This run uses the IHP SG13G2 PDK with a modified .lib file. The gates' delay, capacitance and power values were changed, so the results differ from those of the original IHP SG13G2. The other PDK files (.lef, .gds, wire RC) are unchanged.

### config.mk
export PLATFORM = ihp-sg13g2
export DESIGN_NAME = namco_wsg
export DESIGN_NICKNAME = d
export VERILOG_FILES = /design/src/rtl/wsg_pkg.sv /design/src/rtl/wsg_regfile.sv /design/src/rtl/namco_wsg.sv
export SDC_FILE = /design/constraint.sdc
export NUM_CORES = 1
export LEC_CHECK = 0
export ABC_AREA = 1
export BUFFER_PORTS_ARGS = -buffer_cell sg13g2_buf_2
export CORE_AREA = 18 18 184 187
export CTS_CLUSTER_SIZE = 5
export DETAILED_ROUTE_END_ITERATION = 6
export DIE_AREA = 0 0 202 205
export GPL_ROUTABILITY_DRIVEN = 1
export LIB_FILES = /design/modified/sg13g2_stdcell_typ_1p20V_25C.lib
export PLACE_DENSITY = 0.87
export SYNTH_ARGS = -nofsm -noshare
export SYNTH_HDL_FRONTEND = slang
export SYNTH_SLANG_ARGS = --single-unit
### constraint.sdc
create_clock -name clk -period 4.6 [get_ports clk]
set_input_delay 0.23 -clock clk [delete_from_list [all_inputs] [get_ports clk]]
set_output_delay 0.23 -clock clk [all_outputs]
set_load 0.01 [all_outputs]
### src/rtl/wsg_pkg.sv
// Shared constants, FSM states and the per-voice arithmetic for the Namco
// waveform sound generator.
package wsg_pkg;

  localparam int ACC_W = 20;
  localparam int VOICE_STRIDE = 5;

  localparam logic [4:0] WAVE_OFS  = 5'h05;
  localparam logic [4:0] FREQ0_OFS = 5'h10;
  localparam logic [4:0] VOL_OFS   = 5'h15;

  typedef enum logic [2:0] {
    IDLE,
    FETCH,
    WAIT,
    ACC,
    OUT
  } wsg_state_t;

  // PROM nibbles are offset-binary; centre them on zero before scaling by volume.
  function automatic logic signed [9:0] voice_term(input logic [3:0] vol,
                                                   input logic [3:0] d);
    logic signed [9:0] centered;
    logic signed [9:0] scale;
    centered = $signed({6'b000000, d}) - 10'sd8;
    scale    = $signed({6'b000000, vol});
    return scale * centered;
  endfunction

endpackage

### src/rtl/wsg_regfile.sv
// 32x4 sound register file with its CPU write port and the decoded
// per-voice wave / frequency / volume views.
module wsg_regfile
  import wsg_pkg::*;
(
  input  logic                       clk,
  input  logic                       reset,
  input  logic                       we,
  input  logic [4:0]                 addr,
  input  logic [3:0]                 din,
  output logic [2:0][3:0]            wave,
  output logic [2:0][ACC_W-1:0]      freq,
  output logic [2:0][3:0]            vol
);

  logic [31:0][3:0] regs;

  always_ff @(posedge clk) begin
    if (reset) begin
      regs <= '0;
    end else if (we) begin
      regs[addr] <= din;
    end
  end

  // Only voice 0 owns a low frequency nibble; the others are implicitly zero.
  for (genvar v = 0; v < 3; v++) begin : g_voice
    localparam logic [4:0] OFS    = 5'(v * VOICE_STRIDE);
    localparam bit         HAS_LO = (v == 0);

    assign wave[v] = regs[WAVE_OFS + OFS];
    assign vol[v]  = regs[VOL_OFS + OFS];
    assign freq[v] = {regs[FREQ0_OFS + OFS + 5'd4],
                      regs[FREQ0_OFS + OFS + 5'd3],
                      regs[FREQ0_OFS + OFS + 5'd2],
                      regs[FREQ0_OFS + OFS + 5'd1],
                      HAS_LO ? regs[FREQ0_OFS] : 4'h0};
  end

endmodule

### src/rtl/namco_wsg.sv
// Three-voice Namco WSG: frame divider plus a sequencer that shares the wave
// PROMs between voices and accumulates one mixed signed sample per frame.
module namco_wsg
  import wsg_pkg::*;
#(
  parameter int CLK_HZ    = 34800000,
  parameter int SAMPLE_HZ = 96000
)
(
  input  logic       clk,
  input  logic       reset,
  input  logic       reg_we,
  input  logic [4:0] reg_addr,
  input  logic [3:0] reg_din,
  input  logic       snd_en,
  output logic       rom_rd,
  output logic [7:0] rom_addr,
  output logic       rom_bank,
  input  logic [3:0] rom_data_a,
  input  logic [3:0] rom_data_b,
  output logic [9:0] sample,
  output logic       sample_valid
);

  localparam int FRAME_DIV = CLK_HZ / SAMPLE_HZ;
  localparam int DIV_W     = $clog2(FRAME_DIV);

  // A frame takes 10 cycles from its start tick plus the registered strobe.
  if (FRAME_DIV < 12) begin : g_bad_frame_div
    $error("namco_wsg: FRAME_DIV must be at least 12");
  end

  logic [2:0][3:0]       wave;
  logic [2:0][ACC_W-1:0] freq;
  logic [2:0][3:0]       vol;

  wsg_regfile u_regfile (
    .clk   (clk),
    .reset (reset),
    .we    (reg_we),
    .addr  (reg_addr),
    .din   (reg_din),
    .wave  (wave),
    .freq  (freq),
    .vol   (vol)
  );

  logic [DIV_W-1:0] div_cnt;
  logic             frame_tick;

  assign frame_tick = (div_cnt == DIV_W'(FRAME_DIV - 1));

  always_ff @(posedge clk) begin
    if (reset || frame_tick) begin
      div_cnt <= '0;
    end else begin
      div_cnt <= div_cnt + 1'b1;
    end
  end

  wsg_state_t            state;
  logic [1:0]            voice;
  logic [2:0][ACC_W-1:0] acc;
  logic signed [9:0]     sum;
  logic [3:0]            rom_d;

  // rom_bank is held from the fetch, so it still selects the PROM in ACC.
  assign rom_d = rom_bank ? rom_data_b : rom_data_a;

  always_ff @(posedge clk) begin
    if (reset) begin
      state        <= IDLE;
      voice        <= '0;
      acc          <= '0;
      sum          <= '0;
      sample       <= '0;
      sample_valid <= 1'b0;
      rom_rd       <= 1'b0;
      rom_addr     <= '0;
      rom_bank     <= 1'b0;
    end else begin
      rom_rd       <= 1'b0;
      sample_valid <= 1'b0;
      case (state)
        IDLE: begin
          if (frame_tick) begin
            state <= FETCH;
            voice <= '0;
            sum   <= '0;
          end
        end
        FETCH: begin
          rom_rd   <= 1'b1;
          rom_addr <= {wave[voice][2:0], acc[voice][ACC_W-1 -: 5]};
          rom_bank <= wave[voice][3];
          state    <= WAIT;
        end
        WAIT: begin
          state <= ACC;
        end
        ACC: begin
          sum        <= sum + voice_term(vol[voice], rom_d);
          acc[voice] <= acc[voice] + freq[voice];
          if (voice == 2'd2) begin
            state <= OUT;
          end else begin
            voice <= voice + 2'd1;
            state <= FETCH;
          end
        end
        OUT: begin
          sample       <= snd_en ? sum : '0;
          sample_valid <= 1'b1;
          state        <= IDLE;
        end
        default: begin
          state <= IDLE;
        end
      endcase
    end
  end

endmodule

### ihp-sg13g2_excerpts/config.mk
# Excerpt of ihp-sg13g2/config.mk
# The design's config.mk overrides what is set with ?=.
export DONT_USE_CELLS += \
sg13g2_lgcp_1 \
sg13g2_sighold \
sg13g2_slgcp_1 \
sg13g2_dfrbp_2
export MIN_ROUTING_LAYER    ?= Metal2
export MAX_ROUTING_LAYER    ?= Metal5
### ihp-sg13g2_excerpts/tech.lef
# Excerpt of ihp-sg13g2/lef/sg13g2_tech.lef
LAYER Metal1
  TYPE ROUTING ;
  DIRECTION HORIZONTAL ;
  PITCH 0.42 ;
  WIDTH 0.16 ;
END Metal1
LAYER Metal2
  TYPE ROUTING ;
  DIRECTION VERTICAL ;
  PITCH 0.48 ;
  WIDTH 0.20 ;
END Metal2
LAYER Metal3
  TYPE ROUTING ;
  DIRECTION HORIZONTAL ;
  PITCH 0.42 ;
  WIDTH 0.20 ;
END Metal3
LAYER Metal4
  TYPE ROUTING ;
  DIRECTION VERTICAL ;
  PITCH 0.48 ;
  WIDTH 0.20 ;
END Metal4
LAYER Metal5
  TYPE ROUTING ;
  DIRECTION HORIZONTAL ;
  PITCH 0.42 ;
  WIDTH 0.20 ;
END Metal5
# Excerpt of ihp-sg13g2/lef/sg13g2_stdcell.lef
SITE CoreSite
  CLASS CORE ;
  SIZE 0.48 BY 3.78 ;
END CoreSite
### ihp-sg13g2_excerpts/setRC.tcl
# Excerpt of ihp-sg13g2/setRC.tcl
# kohm/um and pF/um, for estimates until the routed wires are extracted.
set_layer_rc -layer Metal2 -resistance 2.53519E-03 -capacitance 1.69121E-04
set_layer_rc -layer Metal3 -resistance 1.54329E-03 -capacitance 1.82832E-04
set_layer_rc -layer Metal4 -resistance 6.31424E-04 -capacitance 1.66454E-04
set_layer_rc -layer Metal5 -resistance 6.84051E-04 -capacitance 8.57431E-05
set_wire_rc -signal -resistance 2.07259E-03 -capacitance 1.73072E-04
set_wire_rc -clock -resistance 2.48603E-03 -capacitance 1.44812E-04
### ihp-sg13g2_excerpts/modified/cells.lib
/* modified .lib: these are not the original PDK's values */
/* Excerpt of the modified library that the flow read. Cells: for some kinds of gate, the type with
   the most instances after synthesis. It also covers part of the worst setup path after layout.
   Delay tables are given for some arcs of that path, cut to the rows and columns near its slews and
   loads. Of an arc's conditions, only those that set its delay on the path are kept. Further tables
   are examples, with their first few index points only. Everything else is left out. */
/* /design/modified/sg13g2_stdcell_typ_1p20V_25C.lib (modified) */
library (sg13g2_stdcell_typ_1p20V_25C) {
  delay_model : table_lookup;
  capacitive_load_unit (1,pf);
  leakage_power_unit : "1pW";
  time_unit : "1ns";
  voltage_unit : "1V";
  nom_voltage : 1.2;
  power_lut_template (POWER_7x7ds1) {
    variable_1 : input_transition_time;
    variable_2 : total_output_net_capacitance;
  }
  lu_table_template (TIMING_DELAY_7x7ds1) {
    variable_1 : input_net_transition;
    variable_2 : total_output_net_capacitance;
  }
  power_lut_template (passive_POWER_7x1ds1) {
    variable_1 : input_transition_time;
  }
  cell (sg13g2_a21oi_1) {
    area : 9.072;
    cell_leakage_power : 190.032;
    pin (Y) {
      direction : "output";
      function : "!((A1*A2)+B1)";
      max_capacitance : 0.3;
      timing () {
        related_pin : "A1";
        timing_sense : negative_unate;
        timing_type : combinational;
        cell_fall (TIMING_DELAY_7x7ds1) {
          index_1 ("0.0966, 0.174");
          index_2 ("0.001, 0.0234");
          values ( \
            "0.0480428, 0.123401", \
            "0.0608064, 0.149265" \
          );
        }
      }
      internal_power () {
        related_pin : "B1";
        rise_power (POWER_7x7ds1) {
          index_1 ("0.0186, 0.0966, 0.174");
          index_2 ("0.001, 0.0234, 0.039");
          values ( \
            "0.00244731, 0.00293559, 0.00289055", \
            "0.00238244, 0.00266401, 0.00271643", \
            "0.00255049, 0.00258047, 0.00264541" \
          );
        }
      }
    }
    pin (A1) {
      direction : "input";
      capacitance : 0.00235086;
    }
    pin (A2) {
      direction : "input";
      capacitance : 0.0023786;
    }
    pin (B1) {
      direction : "input";
      capacitance : 0.00224507;
    }
  }
  cell (sg13g2_and2_1) {
    area : 9.072;
    cell_leakage_power : 189.902;
    pin (X) {
      direction : "output";
      function : "(A*B)";
      max_capacitance : 0.3;
      timing () {
        related_pin : "A";
        timing_sense : positive_unate;
        timing_type : combinational;
        cell_rise (TIMING_DELAY_7x7ds1) {
          index_1 ("0.0186, 0.0966, 0.174");
          index_2 ("0.001, 0.0234");
          values ( \
            "0.0384525, 0.0783476", \
            "0.0571226, 0.0975821", \
            "0.0693744, 0.110313" \
          );
        }
      }
    }
    pin (A) {
      direction : "input";
      capacitance : 0.00261884;
    }
    pin (B) {
      direction : "input";
      capacitance : 0.0026122;
    }
  }
  cell (sg13g2_buf_1) {
    area : 7.2576;
    cell_leakage_power : 175.404;
    pin (X) {
      direction : "output";
      function : "A";
      max_capacitance : 0.3;
      timing () {
        related_pin : "A";
        timing_sense : positive_unate;
        timing_type : combinational;
        cell_rise (TIMING_DELAY_7x7ds1) {
          index_1 ("0.0186, 0.0966, 0.174, 0.3294");
          index_2 ("0.0234, 0.039, 0.0648");
          values ( \
            "0.0726485, 0.100101, 0.145416", \
            "0.0940136, 0.121511, 0.166755", \
            "0.107591, 0.135036, 0.180356", \
            "0.127704, 0.155097, 0.200212" \
          );
        }
      }
    }
    pin (A) {
      direction : "input";
      capacitance : 0.00212759;
    }
  }
  cell (sg13g2_dfrbpq_1) {
    area : 48.9888;
    cell_leakage_power : 924.034;
    pin (Q) {
      direction : "output";
      function : "IQ";
      max_capacitance : 0.3;
      timing () {
        related_pin : "CLK";
        timing_sense : non_unate;
        timing_type : rising_edge;
        cell_fall (TIMING_DELAY_7x7ds1) {
          index_1 ("0.0186, 0.0966, 0.174");
          index_2 ("0.001, 0.0234, 0.039");
          values ( \
            "0.145028, 0.196571, 0.229107", \
            "0.18038, 0.232042, 0.264707", \
            "0.204146, 0.255781, 0.28841" \
          );
        }
      }
    }
    pin (CLK) {
      direction : "input";
      capacitance : 0.00229883;
      internal_power () {
        rise_power (passive_POWER_7x1ds1) {
          index_1 ("0.0186, 0.0966");
          values ( \
            "0.019111, 0.0184427" \
          );
        }
      }
    }
    pin (D) {
      direction : "input";
      capacitance : 0.00117828;
    }
    pin (RESET_B) {
      direction : "input";
      capacitance : 0.00422193;
    }
    ff (IQ,IQN) {
      clear : "RESET_B'";
      clocked_on : "CLK";
      next_state : "D";
    }
  }
  cell (sg13g2_inv_1) {
    area : 5.4432;
    cell_leakage_power : 77.4939;
    pin (Y) {
      direction : "output";
      function : "!(A)";
      max_capacitance : 0.3;
      timing () {
        related_pin : "A";
        timing_sense : negative_unate;
        timing_type : combinational;
        cell_rise (TIMING_DELAY_7x7ds1) {
          index_1 ("0.0186, 0.0966");
          index_2 ("0.001, 0.0234, 0.039");
          values ( \
            "0.0137783, 0.0568809, 0.0858518", \
            "0.0266884, 0.0853439, 0.115469" \
          );
        }
      }
    }
    pin (A) {
      direction : "input";
      capacitance : 0.00266673;
    }
  }
  cell (sg13g2_mux2_1) {
    area : 18.144;
    cell_leakage_power : 280.826;
    pin (X) {
      direction : "output";
      function : "(!S*A0)+(S*A1)";
      max_capacitance : 0.3;
      timing () {
        related_pin : "A0";
        timing_sense : positive_unate;
        timing_type : combinational;
        cell_rise (TIMING_DELAY_7x7ds1) {
          index_1 ("0.0186, 0.0966");
          index_2 ("0.001, 0.0234, 0.039");
          values ( \
            "0.0482127, 0.0913093, 0.118398", \
            "0.0698852, 0.113185, 0.140333" \
          );
        }
      }
    }
    pin (A0) {
      direction : "input";
      capacitance : 0.00244688;
    }
    pin (A1) {
      direction : "input";
      capacitance : 0.00253846;
    }
    pin (S) {
      direction : "input";
      capacitance : 0.00444427;
    }
  }
  cell (sg13g2_nand2_1) {
    area : 7.2576;
    cell_leakage_power : 98.3072;
    pin (Y) {
      direction : "output";
      function : "!(A*B)";
      max_capacitance : 0.3;
      timing () {
        related_pin : "A";
        timing_sense : negative_unate;
        timing_type : combinational;
        cell_fall (TIMING_DELAY_7x7ds1) {
          index_1 ("0.0186, 0.0966");
          index_2 ("0.001, 0.0234");
          values ( \
            "0.0217075, 0.0893822", \
            "0.0381105, 0.119231" \
          );
        }
      }
    }
    pin (A) {
      direction : "input";
      capacitance : 0.00282821;
    }
    pin (B) {
      direction : "input";
      capacitance : 0.00291856;
    }
  }
  cell (sg13g2_nor2_1) {
    area : 7.2576;
    cell_leakage_power : 92.8743;
    pin (Y) {
      direction : "output";
      function : "!(A+B)";
      max_capacitance : 0.3;
      timing () {
        related_pin : "B";
        timing_sense : negative_unate;
        timing_type : combinational;
        cell_rise (TIMING_DELAY_7x7ds1) {
          index_1 ("0.0186, 0.0966, 0.174");
          index_2 ("0.001, 0.0234, 0.039");
          values ( \
            "0.0326082, 0.154453, 0.237339", \
            "0.0536528, 0.186933, 0.269911", \
            "0.0650203, 0.217533, 0.301695" \
          );
        }
      }
    }
    pin (A) {
      direction : "input";
      capacitance : 0.00291905;
    }
    pin (B) {
      direction : "input";
      capacitance : 0.0028023;
    }
  }
  cell (sg13g2_o21ai_1) {
    area : 9.072;
    cell_leakage_power : 153.234;
    pin (Y) {
      direction : "output";
      function : "!((A1+A2)*B1)";
      max_capacitance : 0.3;
      timing () {
        related_pin : "A1";
        timing_sense : negative_unate;
        timing_type : combinational;
        cell_rise (TIMING_DELAY_7x7ds1) {
          index_1 ("0.0186, 0.0966");
          index_2 ("0.001, 0.0234, 0.039");
          values ( \
            "0.0481259, 0.161011, 0.238308", \
            "0.0686508, 0.184343, 0.261844" \
          );
        }
      }
      internal_power () {
        related_pin : "B1";
        rise_power (POWER_7x7ds1) {
          index_1 ("0.0186, 0.0966");
          index_2 ("0.001, 0.0234, 0.039");
          values ( \
            "0.00236481, 0.00308194, 0.00307129", \
            "0.00215065, 0.00275236, 0.00280677" \
          );
        }
      }
    }
    pin (A1) {
      direction : "input";
      capacitance : 0.00360756;
    }
    pin (A2) {
      direction : "input";
      capacitance : 0.00357444;
    }
    pin (B1) {
      direction : "input";
      capacitance : 0.0034343;
    }
  }
  cell (sg13g2_or2_1) {
    area : 9.072;
    cell_leakage_power : 212.556;
    pin (X) {
      direction : "output";
      function : "(A+B)";
      max_capacitance : 0.3;
      timing () {
        related_pin : "A";
        timing_sense : positive_unate;
        timing_type : combinational;
        cell_rise (TIMING_DELAY_7x7ds1) {
          index_1 ("0.0186, 0.0966, 0.174");
          index_2 ("0.001, 0.0234");
          values ( \
            "0.0434024, 0.0942026", \
            "0.0720184, 0.123222", \
            "0.0904727, 0.142345" \
          );
        }
      }
    }
    pin (A) {
      direction : "input";
      capacitance : 0.00271563;
    }
    pin (B) {
      direction : "input";
      capacitance : 0.00252683;
    }
  }
  cell (sg13g2_tiehi) {
    area : 7.2576;
    cell_leakage_power : 103.938;
    pin (L_HI) {
      direction : "output";
      function : "1";
    }
  }
  cell (sg13g2_xor2_1) {
    area : 14.5152;
    cell_leakage_power : 353;
    pin (X) {
      direction : "output";
      function : "(A^B)";
      max_capacitance : 0.3;
      timing () {
        related_pin : "B";
        timing_sense : positive_unate;
        timing_type : combinational;
        when : "!A";
        cell_rise (TIMING_DELAY_7x7ds1) {
          index_1 ("0.0186, 0.0966");
          index_2 ("0.001, 0.0234");
          values ( \
            "0.0711159, 0.19318", \
            "0.100867, 0.224994" \
          );
        }
      }
    }
    pin (A) {
      direction : "input";
      capacitance : 0.00626234;
    }
    pin (B) {
      direction : "input";
      capacitance : 0.00559781;
    }
  }
}
# results with the modified .lib
# Word-level counts from Yosys, hierarchy flattened
# Index checks and enable logic that the tools add are counted.
# totals
regBits,233
inputBits,21
out_inout_bits,21
elab_cells,95
# op_classes
addsub,5
multipliers,1
order_cmp,4
n_eq_ne,8
mux,26
n_reduce_logical,7
# ops
op,n
$bwmux 128,1
$bmux 20 s2,2
$bwmux 60,1
$mux 20,3
$demux 20 s2,1
$add 20x20->20,1
$demux 4 s5,1
$mux 10,2
$pmux 10 s2,1
$bmux 4 s2,2
$mux 4,4
$pmux 3 s4,1
$add 10x10->10,1
$mul 5x5->10,1
$add 9x1->9 const B,1
$eq 9x9->1 const B,1
$eq 3x2->1 const B,2
$lt 5x6->1 const B,1
$mux 3,2
$ge 5x1->1 const B,1
$sub 4x4->5 const B,1
$mux 2,2
$ne 2x2->1 const B,2
$pmux 2 s2,1
13 further kinds,15

# Longest topological paths before layout
# logic_depth
word_depth,5
depth_mapped,31
ltp_nobuf,30

# Cells and area by module
# A second synthesis with hierarchy kept.
# unflattened
hier_cells,1340
area_unflattened_um2,19147.1
# by_module_without_submodules
module,n_inst,cells_each,area_per_inst_um2,seq_area_each_um2
namco_wsg,1,951,12836.6,5143.8
wsg_regfile,1,389,6310.5,3723.1

# Worst setup path before layout
# Ideal clock, no wire load.
# synth_path
kind,reg-to-reg
start,reg rom_bank
end,reg sum[9]
setup_ns,0.110
arrival_time_ns,1.398
required_time_ns,4.490
path_slack_ns,3.091
path_stages_with_launch,28
path_buffers,3
synth_period_minus_slack_ns,1.509
cell_sequence,dfrbpq_1 > buf_8 > nand2_1 > o21ai_1 > buf_4 > nor2b_1 > nand2_1 > nand3_1 > nand2_1 > nand2_2 > nand2_1 > a21o_1 > buf_2 > and2_1 > nand2b_2 > nand2_2 > nand2_1 > nand2_1 > nand2b_1 > nand2_1 > nand3_1 > nand2_2 > nand2_2 > nand2_2 > a21oi_2 > a21oi_1 > nand2_1 > a21oi_2
# synth_via
elab_chain_len,5
# synth_rtl
element,line,rtl
start: declaration,namco_wsg.sv:18,"output logic rom_bank,"
start signal: assignment,namco_wsg.sv:95,rom_bank <= wave[voice][3];
$mux 4,namco_wsg.sv:68,assign rom_d = rom_bank ? rom_data_b : rom_data_a;
$sub 4x4->5,wsg_pkg.sv:25,"centered = $signed({6'b000000, d}) - 10'sd8;"
$mul 5x5->10,wsg_pkg.sv:27,return scale * centered;
$add 10x10->10,namco_wsg.sv:102,"sum <= sum + voice_term(vol[voice], rom_d);"
$pmux 10 s2,namco_wsg.sv:84,case (state)
end signal: assignment,namco_wsg.sv:102,
end: declaration,namco_wsg.sv:64,logic signed [9:0] sum;
# Every way passes these cells.
# A chain may end at the register's enable or synchronous reset.

# Final worst setup path
# layout_path
start,reg voice[1]
end,reg acc[17] (netlist bit)
# layout_via
elab_chain_len,5
word_cells_on_any_way,11
classes_between,add/sub: 1; order compare: 2; mux: 7; reduce/logical: 1
# layout_rtl
element,line,rtl
start: declaration,namco_wsg.sv:62,logic [1:0] voice;
start signal: assignment,namco_wsg.sv:107,voice <= voice + 2'd1;
"parallel branches: the longest is 4 deep, another holds $add 20x20->20",n/a,
$bwmux 60 (*),namco_wsg.sv:103,acc[voice] <= acc[voice] + freq[voice];
end signal: indexed assignment,namco_wsg.sv:103,
end: declaration,namco_wsg.sv:63,logic [2:0][ACC_W-1:0] acc;
# Mark *: on every way between the ends. The select of a mux whose other input is x is not followed.

# Use of the excerpt's cells after synthesis
# synth_cell_usage
lib_cell,n,total_area_um2
dfrbpq_1,181,8867.0
a21oi_1,176,1596.7
nand2_1,173,1255.6
o21ai_1,145,1315.4
inv_1,97,528.0
nor2_1,59,428.2
buf_1,58,420.9
and2_1,53,480.8
xor2_1,14,203.2
or2_1,8,72.6
mux2_1,2,36.3
tiehi,1,7.3
other types (22),244,2706.8
all cells,1211,17918.7

# Slew, load and delay along the final worst setup path
# Loads are pin plus wire capacitance. Wire resistance can move a delay away from a plain table lookup.
# layout_launch
kind,reg-to-reg
launch_clock_arrival_ns,0.2075
# layout_arcs
lib_cell,pins,edge_in_out,input_wire_delay_ns,input_transition_ns,fanout,output_load_pF,arc_delay_ns
dfrbpq_1,CLK -> Q,rise -> fall,0.0000,0.0156,6,0.0384,0.2262
nor2_2,A -> Y,fall -> rise,0.0003,0.1153,7,0.0339,0.1601
buf_1,A -> X,rise -> rise,0.0000,0.1450,7,0.0412,0.1332
buf_1,A -> X,rise -> rise,0.0008,0.1092,7,0.0399,0.1247
inv_1,A -> Y,rise -> fall,0.0005,0.1058,3,0.0124,0.0549
nor2_1,B -> Y,fall -> rise,0.0001,0.0404,1,0.0053,0.0624
a221oi_1,C1 -> Y,rise -> fall,0.0001,0.0583,1,0.0034,0.0312
inv_1,A -> Y,fall -> rise,0.0000,0.0510,2,0.0090,0.0367
nand3_1,A -> Y,rise -> fall,0.0001,0.0325,2,0.0127,0.0869
nand3_1,B -> Y,fall -> rise,0.0001,0.0906,3,0.0104,0.0632
nand3_1,A -> Y,rise -> fall,0.0001,0.0491,2,0.0098,0.0787
nand2_1,A -> Y,fall -> rise,0.0001,0.0750,3,0.0118,0.0548
(+2 left out),n/a,n/a,n/a,n/a,n/a,n/a,n/a
nand2_1,A -> Y,rise -> fall,0.0001,0.0413,1,0.0033,0.0337
nand2_1,A -> Y,fall -> rise,0.0000,0.0248,2,0.0122,0.0412
nand2b_1,B -> Y,rise -> fall,0.0000,0.0468,1,0.0033,0.0408
nand2_1,A -> Y,fall -> rise,0.0000,0.0261,2,0.0091,0.0351
nand3_1,A -> Y,rise -> fall,0.0001,0.0341,1,0.0055,0.0554
nand2_1,A -> Y,fall -> rise,0.0001,0.0508,2,0.0107,0.0454
nand2b_1,B -> Y,rise -> fall,0.0001,0.0412,1,0.0069,0.0507
nand2_1,A -> Y,fall -> rise,0.0001,0.0388,2,0.0090,0.0383
nand3_1,A -> Y,rise -> fall,0.0001,0.0348,1,0.0049,0.0527
nand2_1,A -> Y,fall -> rise,0.0000,0.0484,2,0.0134,0.0510
xor2_1,B -> X,rise -> rise,0.0001,0.0485,3,0.0142,0.1549
a21oi_1,A1 -> Y,rise -> fall,0.0003,0.1346,1,0.0043,0.0665
# layout_path_end
arrival_time_ns,2.0855
required_time_ns,4.7037
path_slack_ns,2.6182

# results with the modified .lib
==> summary.md <==
| Metric | Value |
|---|---|
| Status | complete, but fails checks |
| Failing checks | fanout limit |
| Ports | 42 |
| DRC Markers | 0 |
| Die area | approximately 0.041 mm² |
| Hold Path Cell Cnt | 2 |
| Synthesized flop and latch total | 181 |
| Share of layout cells above drive strength 1 | between 10 and 15% |
| Comb power frac | around 2.3% |
| Library cells used by synthesis | 34 |
| Hold WC Path Type | in2reg |
| Core ar. | roughly 0.028 mm² |
| Commonest register cell after synthesis | dfrbpq_1 |
| CTS root buf | buf_8 |
| Row cnt | between 40 and 50 |
| Hold_buf cts | 0 |
| Cts bufs inserted | 49 |
| IO buf count | 41 |
| Worst Clk Skew | 17.0 ps |
| Worst path required time | about 4700 ps |
| Final worst path period share | a little over two fifths |
| CTS tree | done |
| Worst Setup Start Kind | flip-flop |
| Clock Latency Late Sink | 220 ps |
| DRT Wirelength | around 34,000 µm |
| N_taps | 0 |
| Final min period | 1980 ps |
| TNS Setup | 0 ps |
| DR WL/cell | approximately 22 µm |
| ANT nets after route | 0 |
| Cell Area, Synth | approximately 0.018 mm² |
| Sequential Power Share | between 60 and 70% |
| Worst Reg-to-Reg Cells | 25 |
| Worst Max-Slew Pin Slew | around 630 ps |
| Pwr dens | 268 mW/mm² |
| Final #Nets | around 1,500 |
| Longest Clk Path Bufs | 3 |
| WL Metal2 | about 18,000 µm |
| Sw frac | under 10% |
| Starting DRT DRC Count | 452 |
| P&R area growth vs syn | 18.2% |
| Worst-path fanout max | 7 |
| CP endpoint kind | flip-flop |
| Clock sink count | 181 |
| Max_cap viols | 0 |
| Critical Path AT | 2090 ps |
| Setup repair bufs after CTS | 0 |
| Sw power | 564 µW |
| Avg Vias per Cell | ~6 |
| Peak Freq | slightly above 500 MHz |
| Top-count cell post-synth | dfrbpq_1 |
| Slowest stage cell, crit path | dfrbpq_1 |
| Synthesis Warnings | 1 |
| Dpl hpwl | about 25,000 µm |
| Initial antenna violation count | 0 |
| H-tree levels | 5 |
| Die Wd | ~200 µm |
| Setup WS pre-CTS | 2700 ps |
| Leak Pwr | roughly 0.9 µW |
| Slew headroom | between 70% and 80% |
| Gr usage total | between 10% and 20% |
| Most frequent CP cell | nand2_1 |
| Final Hold Vio Count | 0 |
| Post-synthesis sequential area ratio | between 40% and 50% |
| Clk pin slew, worst setup/hold paths | about 20 ps |
| Max VDD drop | around 3.3 mV |
| Routability Congestion | roughly 0.48 |
| Antenna Cells | 0 |
| Max-fanout violation count | 1 |
| Initial core utilization | 65.1% |
| Synth Instances | 1,211 |
| Resized cells post-CTS | 0 |
| Clock Power Share | a little under a third |
| Die Ht | approximately 210 µm |
| First-pass GRT wire length | roughly 55,000 µm |
| Vias in the first global route | roughly 9,000 |
| Top post-synthesis cells by count | dfrbpq_1 (181), a21oi_1 (176), nand2_1 (173) |
| Crit Path Class | reg2reg |
| Power Internal | roughly 5000 µW |
| Fin. max-slew vios | 0 |
| CP max stage delay | about 230 ps |
| Total number of vias | 9,040 |
| Largest net degree at the start of global routing | 17 |
| Unrepaired setup endpoints after global routing | false |
| Metal3 wire len | 14,200 µm |
| Drt pass-1 iters | 5 |
| Final setup fails | 0 |
| Top-area cell type share of the netlist area | about half |
| Area contributors post-synth | dfrbpq_1 (49%), a21oi_1 (8.9%), o21ai_1 (7.3%) |
| Yosys top cell by area | dfrbpq_1 |
| Avg Inst Size Synth | about 15 µm² |
| Wire length on Metal4 | roughly 1700 µm |
| Grt ovf | 0 |
| Fin worst setup slack | 2620 ps |
layout by cell type (no fill, tap or decap), types with 33 or more instances in the layout:
master    netlist  routed
tiehi           1     181
inv_1          97      97
nand2_1       173     173
o21ai_1       145     145
dfrbpq_1      181     181
buf_8           4      33
nand3_1        75      75
nor2_1         59      59
a221oi_1       34      34
buf_2           2      52
a21oi_1       176     176
and2_1         53      53
buf_1          58      75
cells by family (layout without fill, tap and decap cells):
| logic type | count (synthesis) | after routing | share of synthesized area, % |
|---|---|---|---|
| AO/OA/AOI/OAI | 374 | 374 | 20.4 |
| flip-flops | 181 | 181 | 49.5 |
| AND/OR/NAND/NOR | 457 | 457 | 21.4 |
| multiplexers | 2 | 2 | 0.203 |
| XOR/XNOR | 25 | 25 | 2.03 |
| other | 1 | 181 | 0.0405 |
| buffers and inverters | 171 | 281 | 6.45 |
critical path: cells and delay by family (launching register included):
family | cells | cell delay, ps
AOI/OAI and AO/OA | 2 | 100
and+or+nand+nor | 18 | 1040
DFF | 1 | 230
xor gates and xnor gates | 1 | 150
buffers and inverters | 4 | 340
flip-flops by register name, indices dropped and copies added, names as in the netlist:
signal / count
sum: 10
acc: 60
voice: 2
state: 3
sample_valid: 1
u_regfile.wave: 12
rom_addr: 8
u_regfile.vol: 12
sample: 10
rom_rd: 1
div_cnt: 9
rom_bank: 1
u_regfile.freq: 52
area by class of cell:
cell class / count / area [µm²]
Clock buffer: 60 / 1600
Fill cell: 1140 / 6360
Inverter: 105 / 593
Multi-Input combinational cell: 858 / 7890
Sequential cell: 181 / 8870
Tie cell: 181 / 1310
Timing Repair Buffer: 116 / 916
worst paths after layout:
path	start	to	slack, ps
min	reset	sum[9]	150
max	voice[1]	acc[17]	2620
min reg2reg	acc[43]	acc[43]	230
max reg2reg	voice[1]	acc[17]	2620
layer usage:
layer   up-vias  global-route usage, %  share of wire [%]
Metal1     4635                      -                  -
Metal2     4114                   28.9                 53
Metal5        -                      0              0.080
Metal3      287                   16.2                 42
Metal4        4                  0.467                5.1
power by group through the flow:
stage | clock [µW] | combinational [µW] | sequential, µW
finish | 1790 | 133 | 3740
global route | 1860 | 148 | 3740
CTS | 1800 | 128 | 3740
detailed placement | 0 | 126 | 3760
global placement | 0 | 123 | 3760
floorplan | 0 | 92.0 | 3760
stage by stage:
step | hold WS, ps | utilization, % | power (µW) | cells | cell area [µm²]
floorplan | 216 | - | 3850 | 1391 | 19200
global placement | 226 | 71.1 | 3890 | 1441 | 19600
detailed placement | 231 | 71.1 | 3890 | 1441 | 19600
CTS | 138 | 76.9 | 5670 | 1501 | 21200
global route | 141 | 76.9 | 5750 | 1501 | 21200
finish | 151 | 76.9 | 5670 | 1501 | 21200
(Power assumes the default switching activity.)
